`src/rtl/vend_pkg.sv`:
```
// Coin codes and classifier state encoding shared by the sensor frontend and the vending FSM.
package vend_pkg;

  typedef logic [1:0] coin_t;

  localparam coin_t COIN_NONE   = 2'b00;
  localparam coin_t COIN_NICKEL = 2'b01;
  localparam coin_t COIN_DIME   = 2'b10;

  typedef enum logic [2:0] {
    ST_IDLE,
    ST_NICKEL,
    ST_DIME,
    ST_BAD,
    ST_GAP
  } cls_state_e;

  localparam int unsigned REJECT_CNT_W = 8;

endpackage

```
`src/rtl/coin_debounce.sv`:
```
// Two-flop synchroniser plus debounce filter for one raw coin sensor.
// The filtered level flips after DEBOUNCE_CYCLES consecutive disagreeing samples.
module coin_debounce #(
  parameter int unsigned DEBOUNCE_CYCLES = 16
) (
  input  logic clock,
  input  logic reset,
  input  logic sense_i,
  output logic level_o,
  output logic rise_o,
  output logic fall_o
);

  localparam int unsigned CNT_W = $clog2(DEBOUNCE_CYCLES + 1);

  logic             sync1_q, sync2_q;
  logic             level_q, level_d;
  logic             rise_q, fall_q;
  logic [CNT_W-1:0] cnt_q, cnt_d;

  always_comb begin
    level_d = level_q;
    cnt_d   = '0;
    if (sync2_q != level_q) begin
      if (cnt_q == CNT_W'(DEBOUNCE_CYCLES - 1)) begin
        level_d = sync2_q;
      end else begin
        cnt_d = cnt_q + 1'b1;
      end
    end
  end

  always_ff @(posedge clock) begin
    if (reset) begin
      sync1_q <= 1'b0;
      sync2_q <= 1'b0;
      level_q <= 1'b0;
      cnt_q   <= '0;
      rise_q  <= 1'b0;
      fall_q  <= 1'b0;
    end else begin
      sync1_q <= sense_i;
      sync2_q <= sync1_q;
      level_q <= level_d;
      cnt_q   <= cnt_d;
      rise_q  <= level_d & ~level_q;
      fall_q  <= ~level_d & level_q;
    end
  end

  assign level_o = level_q;
  assign rise_o  = rise_q;
  assign fall_o  = fall_q;

endmodule

```
`src/rtl/coin_sensor_frontend.sv`:
```
// Debounces nickel/dime sensors, classifies coins and queues them for the vending FSM.
// Optional saturating reject counter enabled by defining COIN_REJECT_CNT_EN.
module coin_sensor_frontend
  import vend_pkg::*;
#(
  parameter int unsigned DEBOUNCE_CYCLES = 16,
  parameter int unsigned GAP_CYCLES      = 8,
  parameter int unsigned FIFO_DEPTH      = 4
) (
  input  logic       clock,
  input  logic       reset,
  input  logic       nickel_sense,
  input  logic       dime_sense,
  input  logic       vend_busy,
  output logic [1:0] coin,
  output logic       coin_return,
  output logic       fifo_full
`ifdef COIN_REJECT_CNT_EN
  ,
  output logic [REJECT_CNT_W-1:0] reject_count
`endif
);

  localparam int unsigned PTR_W = $clog2(FIFO_DEPTH);
  localparam int unsigned OCC_W = PTR_W + 1;
  localparam int unsigned GAP_W = $clog2(GAP_CYCLES + 1);

  logic n_lvl, n_rise, n_fall;
  logic d_lvl, d_rise, d_fall;

  coin_debounce #(.DEBOUNCE_CYCLES(DEBOUNCE_CYCLES)) u_nickel_db (
    .clock   (clock),
    .reset   (reset),
    .sense_i (nickel_sense),
    .level_o (n_lvl),
    .rise_o  (n_rise),
    .fall_o  (n_fall)
  );

  coin_debounce #(.DEBOUNCE_CYCLES(DEBOUNCE_CYCLES)) u_dime_db (
    .clock   (clock),
    .reset   (reset),
    .sense_i (dime_sense),
    .level_o (d_lvl),
    .rise_o  (d_rise),
    .fall_o  (d_fall)
  );

  cls_state_e       state_q, state_d;
  logic [GAP_W-1:0] gap_cnt_q, gap_cnt_d;
  logic             push_req;
  coin_t            push_code;
  logic             fsm_reject;

  always_ff @(posedge clock) begin
    if (reset) begin
      state_q   <= ST_IDLE;
      gap_cnt_q <= '0;
    end else begin
      state_q   <= state_d;
      gap_cnt_q <= gap_cnt_d;
    end
  end

  always_comb begin
    state_d   = state_q;
    gap_cnt_d = gap_cnt_q;
    case (state_q)
      ST_IDLE: begin
        if (n_rise && d_rise)  state_d = ST_BAD;
        else if (n_rise)       state_d = d_lvl ? ST_BAD : ST_NICKEL;
        else if (d_rise)       state_d = n_lvl ? ST_BAD : ST_DIME;
      end
      ST_NICKEL: begin
        if (d_rise) begin
          state_d = ST_BAD;
        end else if (n_fall) begin
          state_d   = ST_GAP;
          gap_cnt_d = '0;
        end
      end
      ST_DIME: begin
        if (n_rise) begin
          state_d = ST_BAD;
        end else if (d_fall) begin
          state_d   = ST_GAP;
          gap_cnt_d = '0;
        end
      end
      ST_BAD: begin
        if (!n_lvl && !d_lvl) begin
          state_d   = ST_GAP;
          gap_cnt_d = '0;
        end
      end
      ST_GAP: begin
        // A new coin arriving too early restarts the quiet window.
        if (n_rise || d_rise)                          gap_cnt_d = '0;
        else if (gap_cnt_q == GAP_W'(GAP_CYCLES - 1))  state_d   = ST_IDLE;
        else                                           gap_cnt_d = gap_cnt_q + 1'b1;
      end
      default: state_d = ST_IDLE;
    endcase
  end

  always_comb begin
    push_req   = 1'b0;
    push_code  = COIN_NONE;
    fsm_reject = 1'b0;
    case (state_q)
      ST_NICKEL: if (!d_rise && n_fall) begin
        push_req  = 1'b1;
        push_code = COIN_NICKEL;
      end
      ST_DIME: if (!n_rise && d_fall) begin
        push_req  = 1'b1;
        push_code = COIN_DIME;
      end
      ST_BAD:  fsm_reject = !n_lvl && !d_lvl;
      ST_GAP:  fsm_reject = n_rise || d_rise;
      default: ;
    endcase
  end

  coin_t            fifo_mem_q [FIFO_DEPTH];
  logic [PTR_W-1:0] wr_ptr_q, rd_ptr_q;
  logic [OCC_W-1:0] occ_q, occ_d;
  logic             full_q, ret_q;
  logic             issue, at_cap, push_en, drop, reject;

  assign issue   = (occ_q != '0) && !vend_busy;
  assign at_cap  = (occ_q == OCC_W'(FIFO_DEPTH));
  // A full queue still accepts a push when the head leaves in the same cycle.
  assign push_en = push_req && (!at_cap || issue);
  assign drop    = push_req && at_cap && !issue;
  assign reject  = fsm_reject || drop;
  assign occ_d   = occ_q + OCC_W'(push_en) - OCC_W'(issue);

  always_ff @(posedge clock) begin
    if (reset) begin
      wr_ptr_q <= '0;
      rd_ptr_q <= '0;
      occ_q    <= '0;
      full_q   <= 1'b0;
      ret_q    <= 1'b0;
    end else begin
      if (push_en) wr_ptr_q <= wr_ptr_q + 1'b1;
      if (issue)   rd_ptr_q <= rd_ptr_q + 1'b1;
      occ_q  <= occ_d;
      full_q <= (occ_d == OCC_W'(FIFO_DEPTH));
      ret_q  <= reject;
    end
  end

  always_ff @(posedge clock) begin
    if (push_en) fifo_mem_q[wr_ptr_q] <= push_code;
  end

  assign coin        = issue ? fifo_mem_q[rd_ptr_q] : COIN_NONE;
  assign coin_return = ret_q;
  assign fifo_full   = full_q;

`ifdef COIN_REJECT_CNT_EN
  logic [REJECT_CNT_W-1:0] rej_cnt_q;

  always_ff @(posedge clock) begin
    if (reset) begin
      rej_cnt_q <= '0;
    end else if (reject && (rej_cnt_q != '1)) begin
      rej_cnt_q <= rej_cnt_q + 1'b1;
    end
  end

  assign reject_count = rej_cnt_q;
`endif

endmodule
```
`config.mk`:
```
export PLATFORM = ihp-sg13g2
export DESIGN_NAME = coin_sensor_frontend
export DESIGN_NICKNAME = d
export VERILOG_FILES = /design/src/rtl/vend_pkg.sv /design/src/rtl/coin_debounce.sv /design/src/rtl/coin_sensor_frontend.sv
export SDC_FILE = /design/constraint.sdc
export NUM_CORES = 1
export LEC_CHECK = 0
export BUFFER_PORTS_ARGS = -buffer_cell sg13g2_buf_2
export CORE_MARGIN = 25
export CORE_UTILIZATION = 55
export CTS_BUF_LIST = sg13g2_buf_8 sg13g2_buf_16
export DETAILED_ROUTE_END_ITERATION = 10
export GPL_ROUTABILITY_DRIVEN = 0
export PLACE_DENSITY_LB_ADDON = 0.25
export REMOVE_ABC_BUFFERS = 1
export SLEW_MARGIN = 20
export SYNTH_ARGS = -nofsm -noshare
export SYNTH_HDL_FRONTEND = slang
export SYNTH_HIERARCHICAL = 1
export SYNTH_SLANG_ARGS = --single-unit
```
`constraint.sdc`:
```
create_clock -name clock -period 1.2 [get_ports clock]
set_input_delay 0.24 -clock clock [delete_from_list [all_inputs] [get_ports clock]]
set_output_delay 0.24 -clock clock [all_outputs]
set_load 0.01 [all_outputs]
```
==> flow_metrics.env, run 1 <==
export IMPL_syn_inst=239
export IMPL_cpPeakStageDelay_ns=0.22
export IMPL_worstPathRequired_ns=1.23
export IMPL_vias=1731
export IMPL_dpl_instance_area_mm2=0.00459
export IMPL_worstMarginPinSlew_ns=0.244
export IMPL_drt_iter0_markers=71
export IMPL_min_path_cells=2
export IMPL_slew_headroom_pct=90.3
export IMPL_coreArea_mm2=0.00722
export IMPL_grt_max_degree=9
export IMPL_clock_path_buffers=2
export IMPL_synth_distinct_cells=32
export IMPL_synth_seq_cells=46
export IMPL_clkTransAtPathRegs_ns=0.03
export IMPL_top_layer_used="Metal4"
export IMPL_worstSetupStartpointType="flip-flop"
export IMPL_cp_slowest_cell="dfrbpq_1"
export IMPL_hpwl_um=4310
export IMPL_arrival_ns=1.15
export IMPL_clock_skew_ns=0.00203
export IMPL_finalInstanceArea_mm2=0.00483
export IMPL_drt_wl_total_um=5660
export IMPL_cts_root_buf="buf_8"
export IMPL_synth_area_leader_cell="dfrbpq_1"
export IMPL_start_util_pct=58.7
export IMPL_n_antenna_cell=0
export IMPL_setup_ws_ns=0.0774
export IMPL_drc=0
export IMPL_synth_top_area_share_pct=53.2
export IMPL_cp_end_kind="flip-flop"
export IMPL_worstRegToRegCells=6
export IMPL_portBuffers=8
export IMPL_avgRoutedWirePerCell_um=18.4
export IMPL_metal2_length_um=3090
export IMPL_fmax_mhz=891
export IMPL_crit_fanout=7
export IMPL_area_delta_synth_final_pct=13.9
export IMPL_netlist_top_cells_count="dfrbpq_1 (46), nor2_1 (27), inv_1 (16), nand2_1 (16), a21oi_1 (13)"
export IMPL_seq_area_frac_synth_pct=53.2
export IMPL_nets=313
export IMPL_h_tree_depth=3
export IMPL_clock_sinks=46
export IMPL_antenna_left=0
export IMPL_final_hold_viol_count=0
export IMPL_fp_dieW_um=138
export IMPL_final_layout_size_suffix_gt1_share_pct=9.09
export IMPL_first_global_vias=1768
export IMPL_drv_fanout=0
export IMPL_finalSetupViolCount=0
export IMPL_syn_area_mm2=0.00424
export IMPL_cts_buffers=9
export IMPL_crit_path_start="state_q[0]$_SDFFE_PP0P_"
export IMPL_r2r_start="state_q[0]$_SDFFE_PP0P_"
export IMPL_grt_usage_pct=4.26
export IMPL_chipHeight_um=138
export IMPL_cts_setup_buffers=0
export IMPL_p_per_area_mw_per_mm2=686
export IMPL_fill_cells=360
export IMPL_final_cells=308
export IMPL_dp_slack_ns=0.0772
export IMPL_synth_area_top_cells="dfrbpq_1 (53%), nor2_1 (4.6%), mux2_1 (3.0%)"
export IMPL_cts_tree="built"
export IMPL_grt_pass1_wl_um=9530
export IMPL_rsz0062_at_grt="no"
export IMPL_post_route_min_period_ns=1.12
export IMPL_crit_type="reg2reg"
export IMPL_yosysMostFrequentCell="dfrbpq_1"
export IMPL_path_cells="buf_1 > nand3b_1 > nor2_2 > a221oi_1 > buf_1 > a221oi_1"
export IMPL_dp_cells=297
export IMPL_yosysWarnings=5
export IMPL_peakVddDrop_v=0.00575
export IMPL_dieArea_mm2=0.0190
export IMPL_p_leak_nw=170
export IMPL_route_metal4_wl_um=183
export IMPL_slew_viol_final=0
export IMPL_maxCapViolCount=0
export IMPL_antenna_found_initial=0
export IMPL_worstSkewPairLatency_ns=0.17
export IMPL_reg2reg_to="gap_cnt_q[1]$_SDFFE_PP0P_"
export IMPL_totalNegativeSetupSlack_ns=0
export IMPL_hold_class="in2reg"
export IMPL_status="completed"
export IMPL_rows=22
export IMPL_ff2ff_setup_slack_ns=0.08
export IMPL_drt_vias_per_instance=5.62
export IMPL_dr_pass1_iters=4
export IMPL_pin_count=9
export IMPL_ys_flop_type="dfrbpq_1"
export IMPL_taps=0
export IMPL_metal3_wirelength_um=2380
export IMPL_utilization_pct=66.8
export IMPL_fin_crit_sh_pct=93.6
export IMPL_crit_end="gap_cnt_q[1]$_SDFFE_PP0P_"
export IMPL_syn_avg_cell_area_um2=17.7
export IMPL_grt_remaining_overflow=0
[stage by stage]
stage,hold slack [ns],total power [mW]
4_1_cts,0.211,3.33
5_1_grt,0.205,3.42
3_3_place_gp,0.251,2.39
6_report,0.220,3.31
2_1_floorplan,0.243,2.33
3_5_place_dp,0.255,2.39
[cell usage in the layout (no fill, tap or decap), drive strengths merged, types with 4 or more instances in the layout]
master | netlist | routed
nand2b | 12 | 12
and2 | 6 | 6
o21ai | 7 | 7
nand2 | 17 | 17
nor2 | 30 | 30
nor2b | 11 | 11
inv | 17 | 19
nand4 | 9 | 9
mux2 | 7 | 7
nor3 | 10 | 10
xnor2 | 4 | 4
dfrbpq | 46 | 46
nor4 | 5 | 5
a221oi | 5 | 5
tiehi | 3 | 46
xor2 | 5 | 5
buf | 6 | 30
nand3 | 6 | 6
a21oi | 13 | 13
a21o | 9 | 9
[worst min path at each step]
| stage | start | endpoint | slack (ns) |
|---|---|---|---|
| 6_report | dime_sense | u_dime_db/sync1_q$_SDFF_PP0_ | 0.22 |
| 5_1_grt | nickel_sense | u_nickel_db/sync1_q$_SDFF_PP0_ | 0.20 |
| 4_1_cts | dime_sense | u_dime_db/sync1_q$_SDFF_PP0_ | 0.21 |
| 2_1_floorplan | u_dime_db/sync1_q$_SDFF_PP0_ | u_dime_db/sync2_q$_SDFF_PP0_ | 0.24 |
| 3_5_place_dp | u_nickel_db/sync1_q$_SDFF_PP0_ | u_nickel_db/sync2_q$_SDFF_PP0_ | 0.26 |
| 3_3_place_gp | u_nickel_db/sync1_q$_SDFF_PP0_ | u_nickel_db/sync2_q$_SDFF_PP0_ | 0.25 |
[per-layer routing]
metal	GRT usage [%]	vias up
Metal1	-	948
Metal2	10.8	750
Metal3	6.72	33
Metal4	0	0
Metal5	0	-
[flip-flops by register name, summed over array words and instances, names as in the netlist, 2 cells and up, named ones only]
name               cells
occ_q                  3
wr_ptr_q               2
rd_ptr_q               2
u_nickel_db/cnt_q      5
state_q                3
fifo_mem_q             8
gap_cnt_q              4
u_dime_db/cnt_q        5
[worst max-delay path, delay by kind of cell (launching register included)]
kind / cells / cell delay [ns]
flip-flops: 1 / 0.22
AO/OA/AOI/OAI: 2 / 0.20
AND/OR/NAND/NOR: 2 / 0.27
buffers and inverters: 2 / 0.30
[logic make-up (layout without fill, tap and decap cells)]
family | Yosys count | count (layout) | share of synthesized area (%)
AOI/OAI and AO/OA | 36 | 36 | 9.20
xor gates and xnor gates | 9 | 9 | 3.08
buffers and inverters | 23 | 49 | 5.22
DFF | 46 | 46 | 53.2
muxes | 9 | 9 | 4.79
other | 3 | 46 | 0.514
and+or+nand+nor | 113 | 113 | 24.0
[where the power goes]
group / switching [mW] / internal (mW) / total [mW]
logic: 0.127 / 0.105 / 0.232
registers: 0.0346 / 2.11 / 2.15
clock network: 0.376 / 0.556 / 0.932
total: 0.538 / 2.77 / 3.31
[final cells by class]
cell class | count | area, um^2 | area share [%]
inverters | 17 | 98.0 | 2.03
multi-input cells | 167 | 1750 | 36.2
clock buffers | 9 | 212 | 4.40
tie cells | 46 | 334 | 6.92
repair buffers | 21 | 169 | 3.50
flip-flops and latches | 46 | 2250 | 46.7
clock inverters | 2 | 10.9 | 0.226
[what timing repair did]
action | 4_1_cts | 5_1_grt
pin swaps | 0 | 1
endpoints found under the setup margin | 2 | 3
hold buffers | 0 | 0
gates cloned | 0 | 0
resized for setup | 1 | 2
(Power assumes the default switching activity.)
==> run 2, diff against run 1 <==
PLACE_DENSITY = 0.76   (was not set)
PLACE_DENSITY_LB_ADDON = not set   (was 0.25)
==> run 2 against run 1 <==
Design area barely moved. Critical path depth did not move. Register-to-register slack is essentially flat. Fmax increased by 0.51%. Sequential share of layout area is essentially flat. Total power decreased by 0.37%. Utilization shrank 0.050 points. Clock skew about the same. Sequential power about the same. Largest cell class unchanged.
==> flow_metrics.env, run 2 (synthesis gave the netlist of run 1 again) <==
export IMPL_reg2reg_to="gap_cnt_q[1]$_SDFFE_PP0P_"
export IMPL_min_to="u_nickel_db/sync1_q$_SDFF_PP0_"
export IMPL_setup_ws_ns=0.0831
export IMPL_taps=0
export IMPL_dp_slack_ns=0.0694
export IMPL_chipHeight_um=138
export IMPL_fmax_mhz=895
export IMPL_drc=0
export IMPL_final_hold_viol_count=0
export IMPL_r2r_start="u_nickel_db/rise_o$_SDFF_PP0_"
export IMPL_fin_crit_sh_pct=93.1
export IMPL_final_cell_mix="dfrbpq_1 (46), tiehi (46), nor2_1 (25), inv_1 (18), nand2_1 (16)"
export IMPL_finalSetupViolCount=0
export IMPL_cts_buffers=9
export IMPL_p_sw_mw=0.525
export IMPL_arrival_ns=1.15
export IMPL_hpwl_um=4200
export IMPL_avgRoutedWirePerCell_um=18.4
export IMPL_area_delta_synth_final_pct=13.8
export IMPL_start_util_pct=58.7
export IMPL_hp_start="nickel_sense"
export IMPL_clockPowerShare_pct=27.9
export IMPL_antenna_found_initial=0
export IMPL_largest_reg_flops=8
export IMPL_dpl_instance_area_mm2=0.00458
export IMPL_n_antenna_cell=0
export IMPL_h_tree_depth=3
export IMPL_dr_pass1_iters=4
export IMPL_grt_pass1_wl_um=9640
export IMPL_worstPathRequired_ns=1.23
export IMPL_use_metal3_pct=6.30
export IMPL_ff2ff_setup_slack_ns=0.08
export IMPL_fill_cells=371
export IMPL_grtUsagemetal4_pct=0
export IMPL_finalInstanceArea_mm2=0.00482
export IMPL_grt_use_metal2_pct=11.6
export IMPL_hold_buffers=0
export IMPL_vias=1709
export IMPL_hold_class="in2reg"
export IMPL_drv_fanout=0
export IMPL_nets=311
export IMPL_p_comb_share_pct=7.0
export IMPL_route_metal4_wl_um=109
export IMPL_worstMarginPinSlew_ns=0.237
export IMPL_utilization_pct=66.8
export IMPL_drt_vias_per_instance=5.58
export IMPL_cp_end_kind="flip-flop"
export IMPL_clock_skew_ns=0.00228
export IMPL_grt_max_degree=9
export IMPL_maxCapViolCount=0
export IMPL_grt_remaining_overflow=0
export IMPL_portBuffers=8
export IMPL_drt_wl_total_um=5630
export IMPL_p_leak_nw=169
export IMPL_cts_root_buf="buf_8"
export IMPL_final_layout_size_suffix_gt1_share_pct=10.5
export IMPL_worstSetupStartpointType="flip-flop"
export IMPL_reg_top3="fifo_mem_q (8), u_dime_db/cnt_q (5), u_nickel_db/cnt_q (5)"
export IMPL_antenna_left=0
export IMPL_fp_dieW_um=138
export IMPL_drt_iter0_markers=130
export IMPL_crit_type="reg2reg"
export IMPL_p_int_mw=2.77
export IMPL_finalPower_mw=3.30
export IMPL_clock_sinks=46
export IMPL_top_usage_layer="Metal2"
export IMPL_dieArea_mm2=0.0190
export IMPL_worstSkewPairLatency_ns=0.17
export IMPL_totalNegativeSetupSlack_ns=0
export IMPL_p_per_area_mw_per_mm2=684
export IMPL_final_cells=306
export IMPL_first_global_vias=1723
export IMPL_whs_ns=0.217
export IMPL_worstRegToRegCells=6
export IMPL_p_seq_share_pct=65.1
export IMPL_clkTransAtPathRegs_ns=0.03
export IMPL_pin_count=9
export IMPL_dp_cells=295
export IMPL_metal3_wirelength_um=2370
export IMPL_cts_setup_buffers=0
export IMPL_clock_path_buffers=2
export IMPL_rsz0062_at_grt="yes"
export IMPL_status="completed"
export IMPL_cts_tree="built"
export IMPL_slew_headroom_pct=90.6
export IMPL_peakVddDrop_v=0.00523
export IMPL_crit_fanout=6
export IMPL_slew_viol_final=0
export IMPL_post_route_min_period_ns=1.12
export IMPL_grt_usage_pct=4.33
export IMPL_top_register="fifo_mem_q"
export IMPL_metal2_length_um=3150
export IMPL_rows=22
export IMPL_min_path_cells=2
export IMPL_coreArea_mm2=0.00722
export IMPL_p_sw_share_pct=15.9
## run 2: repair_timing
action                                  CTS  global route
endpoints found under the setup margin    2            12
pin swaps                                 0             1
gates resized for setup                   1             4
hold endpoints to repair                  0             0
## run 2: worst max path at each step
stage | from | to | slack (ns)
final | u_nickel_db/rise_o$_SDFF_PP0_ | gap_cnt_q[1]$_SDFFE_PP0P_ | 0.08
after global routing | u_nickel_db/rise_o$_SDFF_PP0_ | gap_cnt_q[1]$_SDFFE_PP0P_ | -0.03
after CTS | state_q[0]$_SDFFE_PP0P_ | fifo_mem_q[2][1]$_DFFE_PP_ | 0.04
after detailed placement | state_q[0]$_SDFFE_PP0P_ | gap_cnt_q[1]$_SDFFE_PP0P_ | 0.07
after global placement | u_nickel_db/rise_o$_SDFF_PP0_ | gap_cnt_q[1]$_SDFFE_PP0P_ | 0.10
after floorplan | state_q[0]$_SDFFE_PP0P_ | occ_q[0]$_SDFF_PP0_ | -0.01
## run 2: worst max-delay path: stages, from the launching register on
cell and delay [ns]:
dfrbpq_1 0.23, nor2_2 0.10, nand3b_1 0.11, o21ai_1 0.16, a221oi_1 0.11, buf_1 0.12, a221oi_1 0.14
## run 2: layout make-up
| type | instances | area [um^2] | share of cell area [%] |
|---|---|---|---|
| Clock buffer | 9 | 212 | 4.40 |
| Sequential cell | 46 | 2250 | 46.7 |
| Inverter | 17 | 98.0 | 2.03 |
| Multi-Input combinational cell | 167 | 1750 | 36.4 |
| Tie cell | 46 | 334 | 6.92 |
| Timing Repair Buffer | 19 | 160 | 3.31 |
| Clock inverter | 2 | 10.9 | 0.226 |
## run 2: power by group through the flow
stage | clock (mW) | sequential (mW) | combinational [mW]
2_1_floorplan | 0 | 2.16 | 0.168
3_3_place_gp | 0 | 2.16 | 0.228
3_5_place_dp | 0 | 2.16 | 0.226
4_1_cts | 0.943 | 2.14 | 0.228
5_1_grt | 0.997 | 2.15 | 0.260
6_report | 0.919 | 2.15 | 0.231
## run 2: layer usage
layer | share of wire, % | vias up
Metal5 | 0 | -
Metal2 | 56 | 741
Metal1 | - | 946
Metal3 | 42 | 22
Metal4 | 1.9 | 0
==> run 3, diff against run 2 <==
CORE_MARGIN = 18   (was 25)
==> run 3 against run 2 <==
Flip-flop and latch count did not move. Via count fell by 0.23%. First-iteration DRC count fell by 31%. Clock-buffer cell count did not move. Largest power group unchanged. Clock power rose by 0.9%. Sequential share of layout area barely moved. Critical endpoint unchanged. Worst setup slack got worse by 0.013 ns.
==> flow_metrics.env, run 3 (synthesis gave the netlist of run 1 again) <==
export IMPL_cts_tree="built"
export IMPL_h_tree_depth=3
export IMPL_final_layout_size_suffix_gt1_share_pct=9.80
export IMPL_drt_vias_per_instance=5.57
export IMPL_dieArea_mm2=0.0153
export IMPL_antenna_found_initial=0
export IMPL_hold_buffers=0
export IMPL_finalSetupViolCount=0
export IMPL_rows=22
export IMPL_path_cells="buf_4 > nand3b_1 > nor2_2 > a221oi_1 > buf_1 > a221oi_1"
export IMPL_dp_cells=295
export IMPL_final_hold_viol_count=0
export IMPL_top_register="fifo_mem_q"
export IMPL_p_per_area_mw_per_mm2=686
export IMPL_setup_ws_ns=0.0701
export IMPL_drt_wl_total_um=5600
export IMPL_utilization_pct=66.4
export IMPL_finalInstanceArea_mm2=0.00482
export IMPL_drc=0
export IMPL_avgRoutedWirePerCell_um=18.3
export IMPL_n_antenna_cell=0
export IMPL_dp_slack_ns=0.0597
export IMPL_crit_fanout=7
export IMPL_critPathTopFamily="buffers and inverters"
export IMPL_dr_pass1_iters=6
export IMPL_cts_buffers=9
export IMPL_clock_path_buffers=2
export IMPL_crit_type="reg2reg"
export IMPL_rsz0062_at_grt="yes"
export IMPL_chipHeight_um=124
export IMPL_metal3_wirelength_um=2190
export IMPL_maxCapViolCount=0
export IMPL_start_util_pct=58.3
export IMPL_final_cell_mix="dfrbpq_1 (46), tiehi (46), nor2_1 (25), inv_1 (18), nand2_1 (16)"
export IMPL_slew_viol_final=0
export IMPL_cts_setup_buffers=0
export IMPL_worstSetupStartpointType="flip-flop"
export IMPL_worstSkewPairLatency_ns=0.17
export IMPL_cp_end_kind="flip-flop"
export IMPL_status="completed"
export IMPL_area_delta_synth_final_pct=13.7
export IMPL_clkTransAtPathRegs_ns=0.03
export IMPL_coreArea_mm2=0.00726
export IMPL_slew_headroom_pct=90.3
export IMPL_dpl_instance_area_mm2=0.00458
export IMPL_final_cells=306
export IMPL_grt_pass1_wl_um=9170
export IMPL_worstMarginPinSlew_ns=0.244
export IMPL_hold_class="in2reg"
export IMPL_cp_slowest_cell="dfrbpq_1"
export IMPL_nets=311
export IMPL_reg_top3="fifo_mem_q (8), u_dime_db/cnt_q (5), u_nickel_db/cnt_q (5)"
export IMPL_hpwl_um=4170
export IMPL_vias=1705
export IMPL_drt_iter0_markers=90
export IMPL_largest_reg_flops=8
export IMPL_fmax_mhz=885
export IMPL_clock_skew_ns=0.00232
export IMPL_pin_count=9
export IMPL_grt_max_degree=9
export IMPL_worstPathRequired_ns=1.23
export IMPL_taps=0
export IMPL_cts_root_buf="buf_8"
export IMPL_fp_dieW_um=124
export IMPL_p_leak_nw=174
export IMPL_drv_fanout=0
export IMPL_arrival_ns=1.16
export IMPL_crit_top_cell="a221oi_1"
export IMPL_route_metal4_wl_um=171
export IMPL_first_global_vias=1638
export IMPL_clock_sinks=46
export IMPL_critPathBufInv=2
export IMPL_fin_crit_sh_pct=94.2
export IMPL_antenna_left=0
export IMPL_grt_usage_pct=5.23
export IMPL_cpPeakStageDelay_ns=0.25
export IMPL_peakVddDrop_v=0.00433
export IMPL_post_route_min_period_ns=1.13
export IMPL_totalNegativeSetupSlack_ns=0
export IMPL_metal2_length_um=3240
export IMPL_grt_remaining_overflow=0
export IMPL_fill_cells=356
export IMPL_portBuffers=8
run 3: cell count changes in the layout (fill, tap and decap cells not counted):
| cell | before | now |
|---|---|---|
| buf_2 | 12 | 10 |
| a21oi_1 | 12 | 13 |
| buf_1 | 7 | 8 |
| a21oi_2 | 1 | 0 |
| buf_4 | 0 | 1 |
run 3: per-layer routing:
layer	share of wire, %	vias up	global-route usage (%)
Metal1	-	938	-
Metal2	58	728	14.8
Metal3	39	39	7.13
Metal4	3.1	0	0
Metal5	0	-	0
run 3: final timing paths:
kind                                startpoint                            to  slack (ns)  depth (start not counted)
hold reg to reg   u_dime_db/sync1_q$_SDFF_PP0_  u_dime_db/sync2_q$_SDFF_PP0_        0.26                          1
setup / recovery       state_q[0]$_SDFFE_PP0P_     gap_cnt_q[1]$_SDFFE_PP0P_        0.07                          6
hold / removal                      dime_sense  u_dime_db/sync1_q$_SDFF_PP0_        0.22                          2
setup reg to reg       state_q[0]$_SDFFE_PP0P_     gap_cnt_q[1]$_SDFFE_PP0P_        0.07                          6
run 3: power breakdown:
part           switching (mW)  internal (mW)
combinational           0.130          0.105
clock                   0.371          0.555
sequential             0.0344           2.11
run 3: cell type report:
class	count	area (um^2)	area share [%]
repair buffers	19	163	3.39
tie cells	46	334	6.93
inverters	17	98.0	2.03
clock inverters	2	10.9	0.226
clock buffers	9	212	4.40
multi-input cells	167	1750	36.3
flip-flops and latches	46	2250	46.7
run 3: worst register-to-register path, stage delays in order, from the launching register on:
cell and delay (ns):
dfrbpq_1 0.25, buf_4 0.15, nand3b_1 0.15, nor2_2 0.11
a221oi_1 0.05, buf_1 0.13, a221oi_1 0.15
run 3: stage by stage:
| step | hold WS, ns | power, mW |
|---|---|---|
| 6_report | 0.216 | 3.31 |
| 5_1_grt | 0.204 | 3.41 |
| 4_1_cts | 0.208 | 3.33 |
| 3_5_place_dp | 0.252 | 2.39 |
| 3_3_place_gp | 0.249 | 2.39 |
| 2_1_floorplan | 0.243 | 2.33 |
run 3: what timing repair did:
| item | CTS | global route |
|---|---|---|
| gates cloned | 0 | 0 |
| setup endpoints to repair | 2 | 12 |
| resized for setup | 1 | 4 |
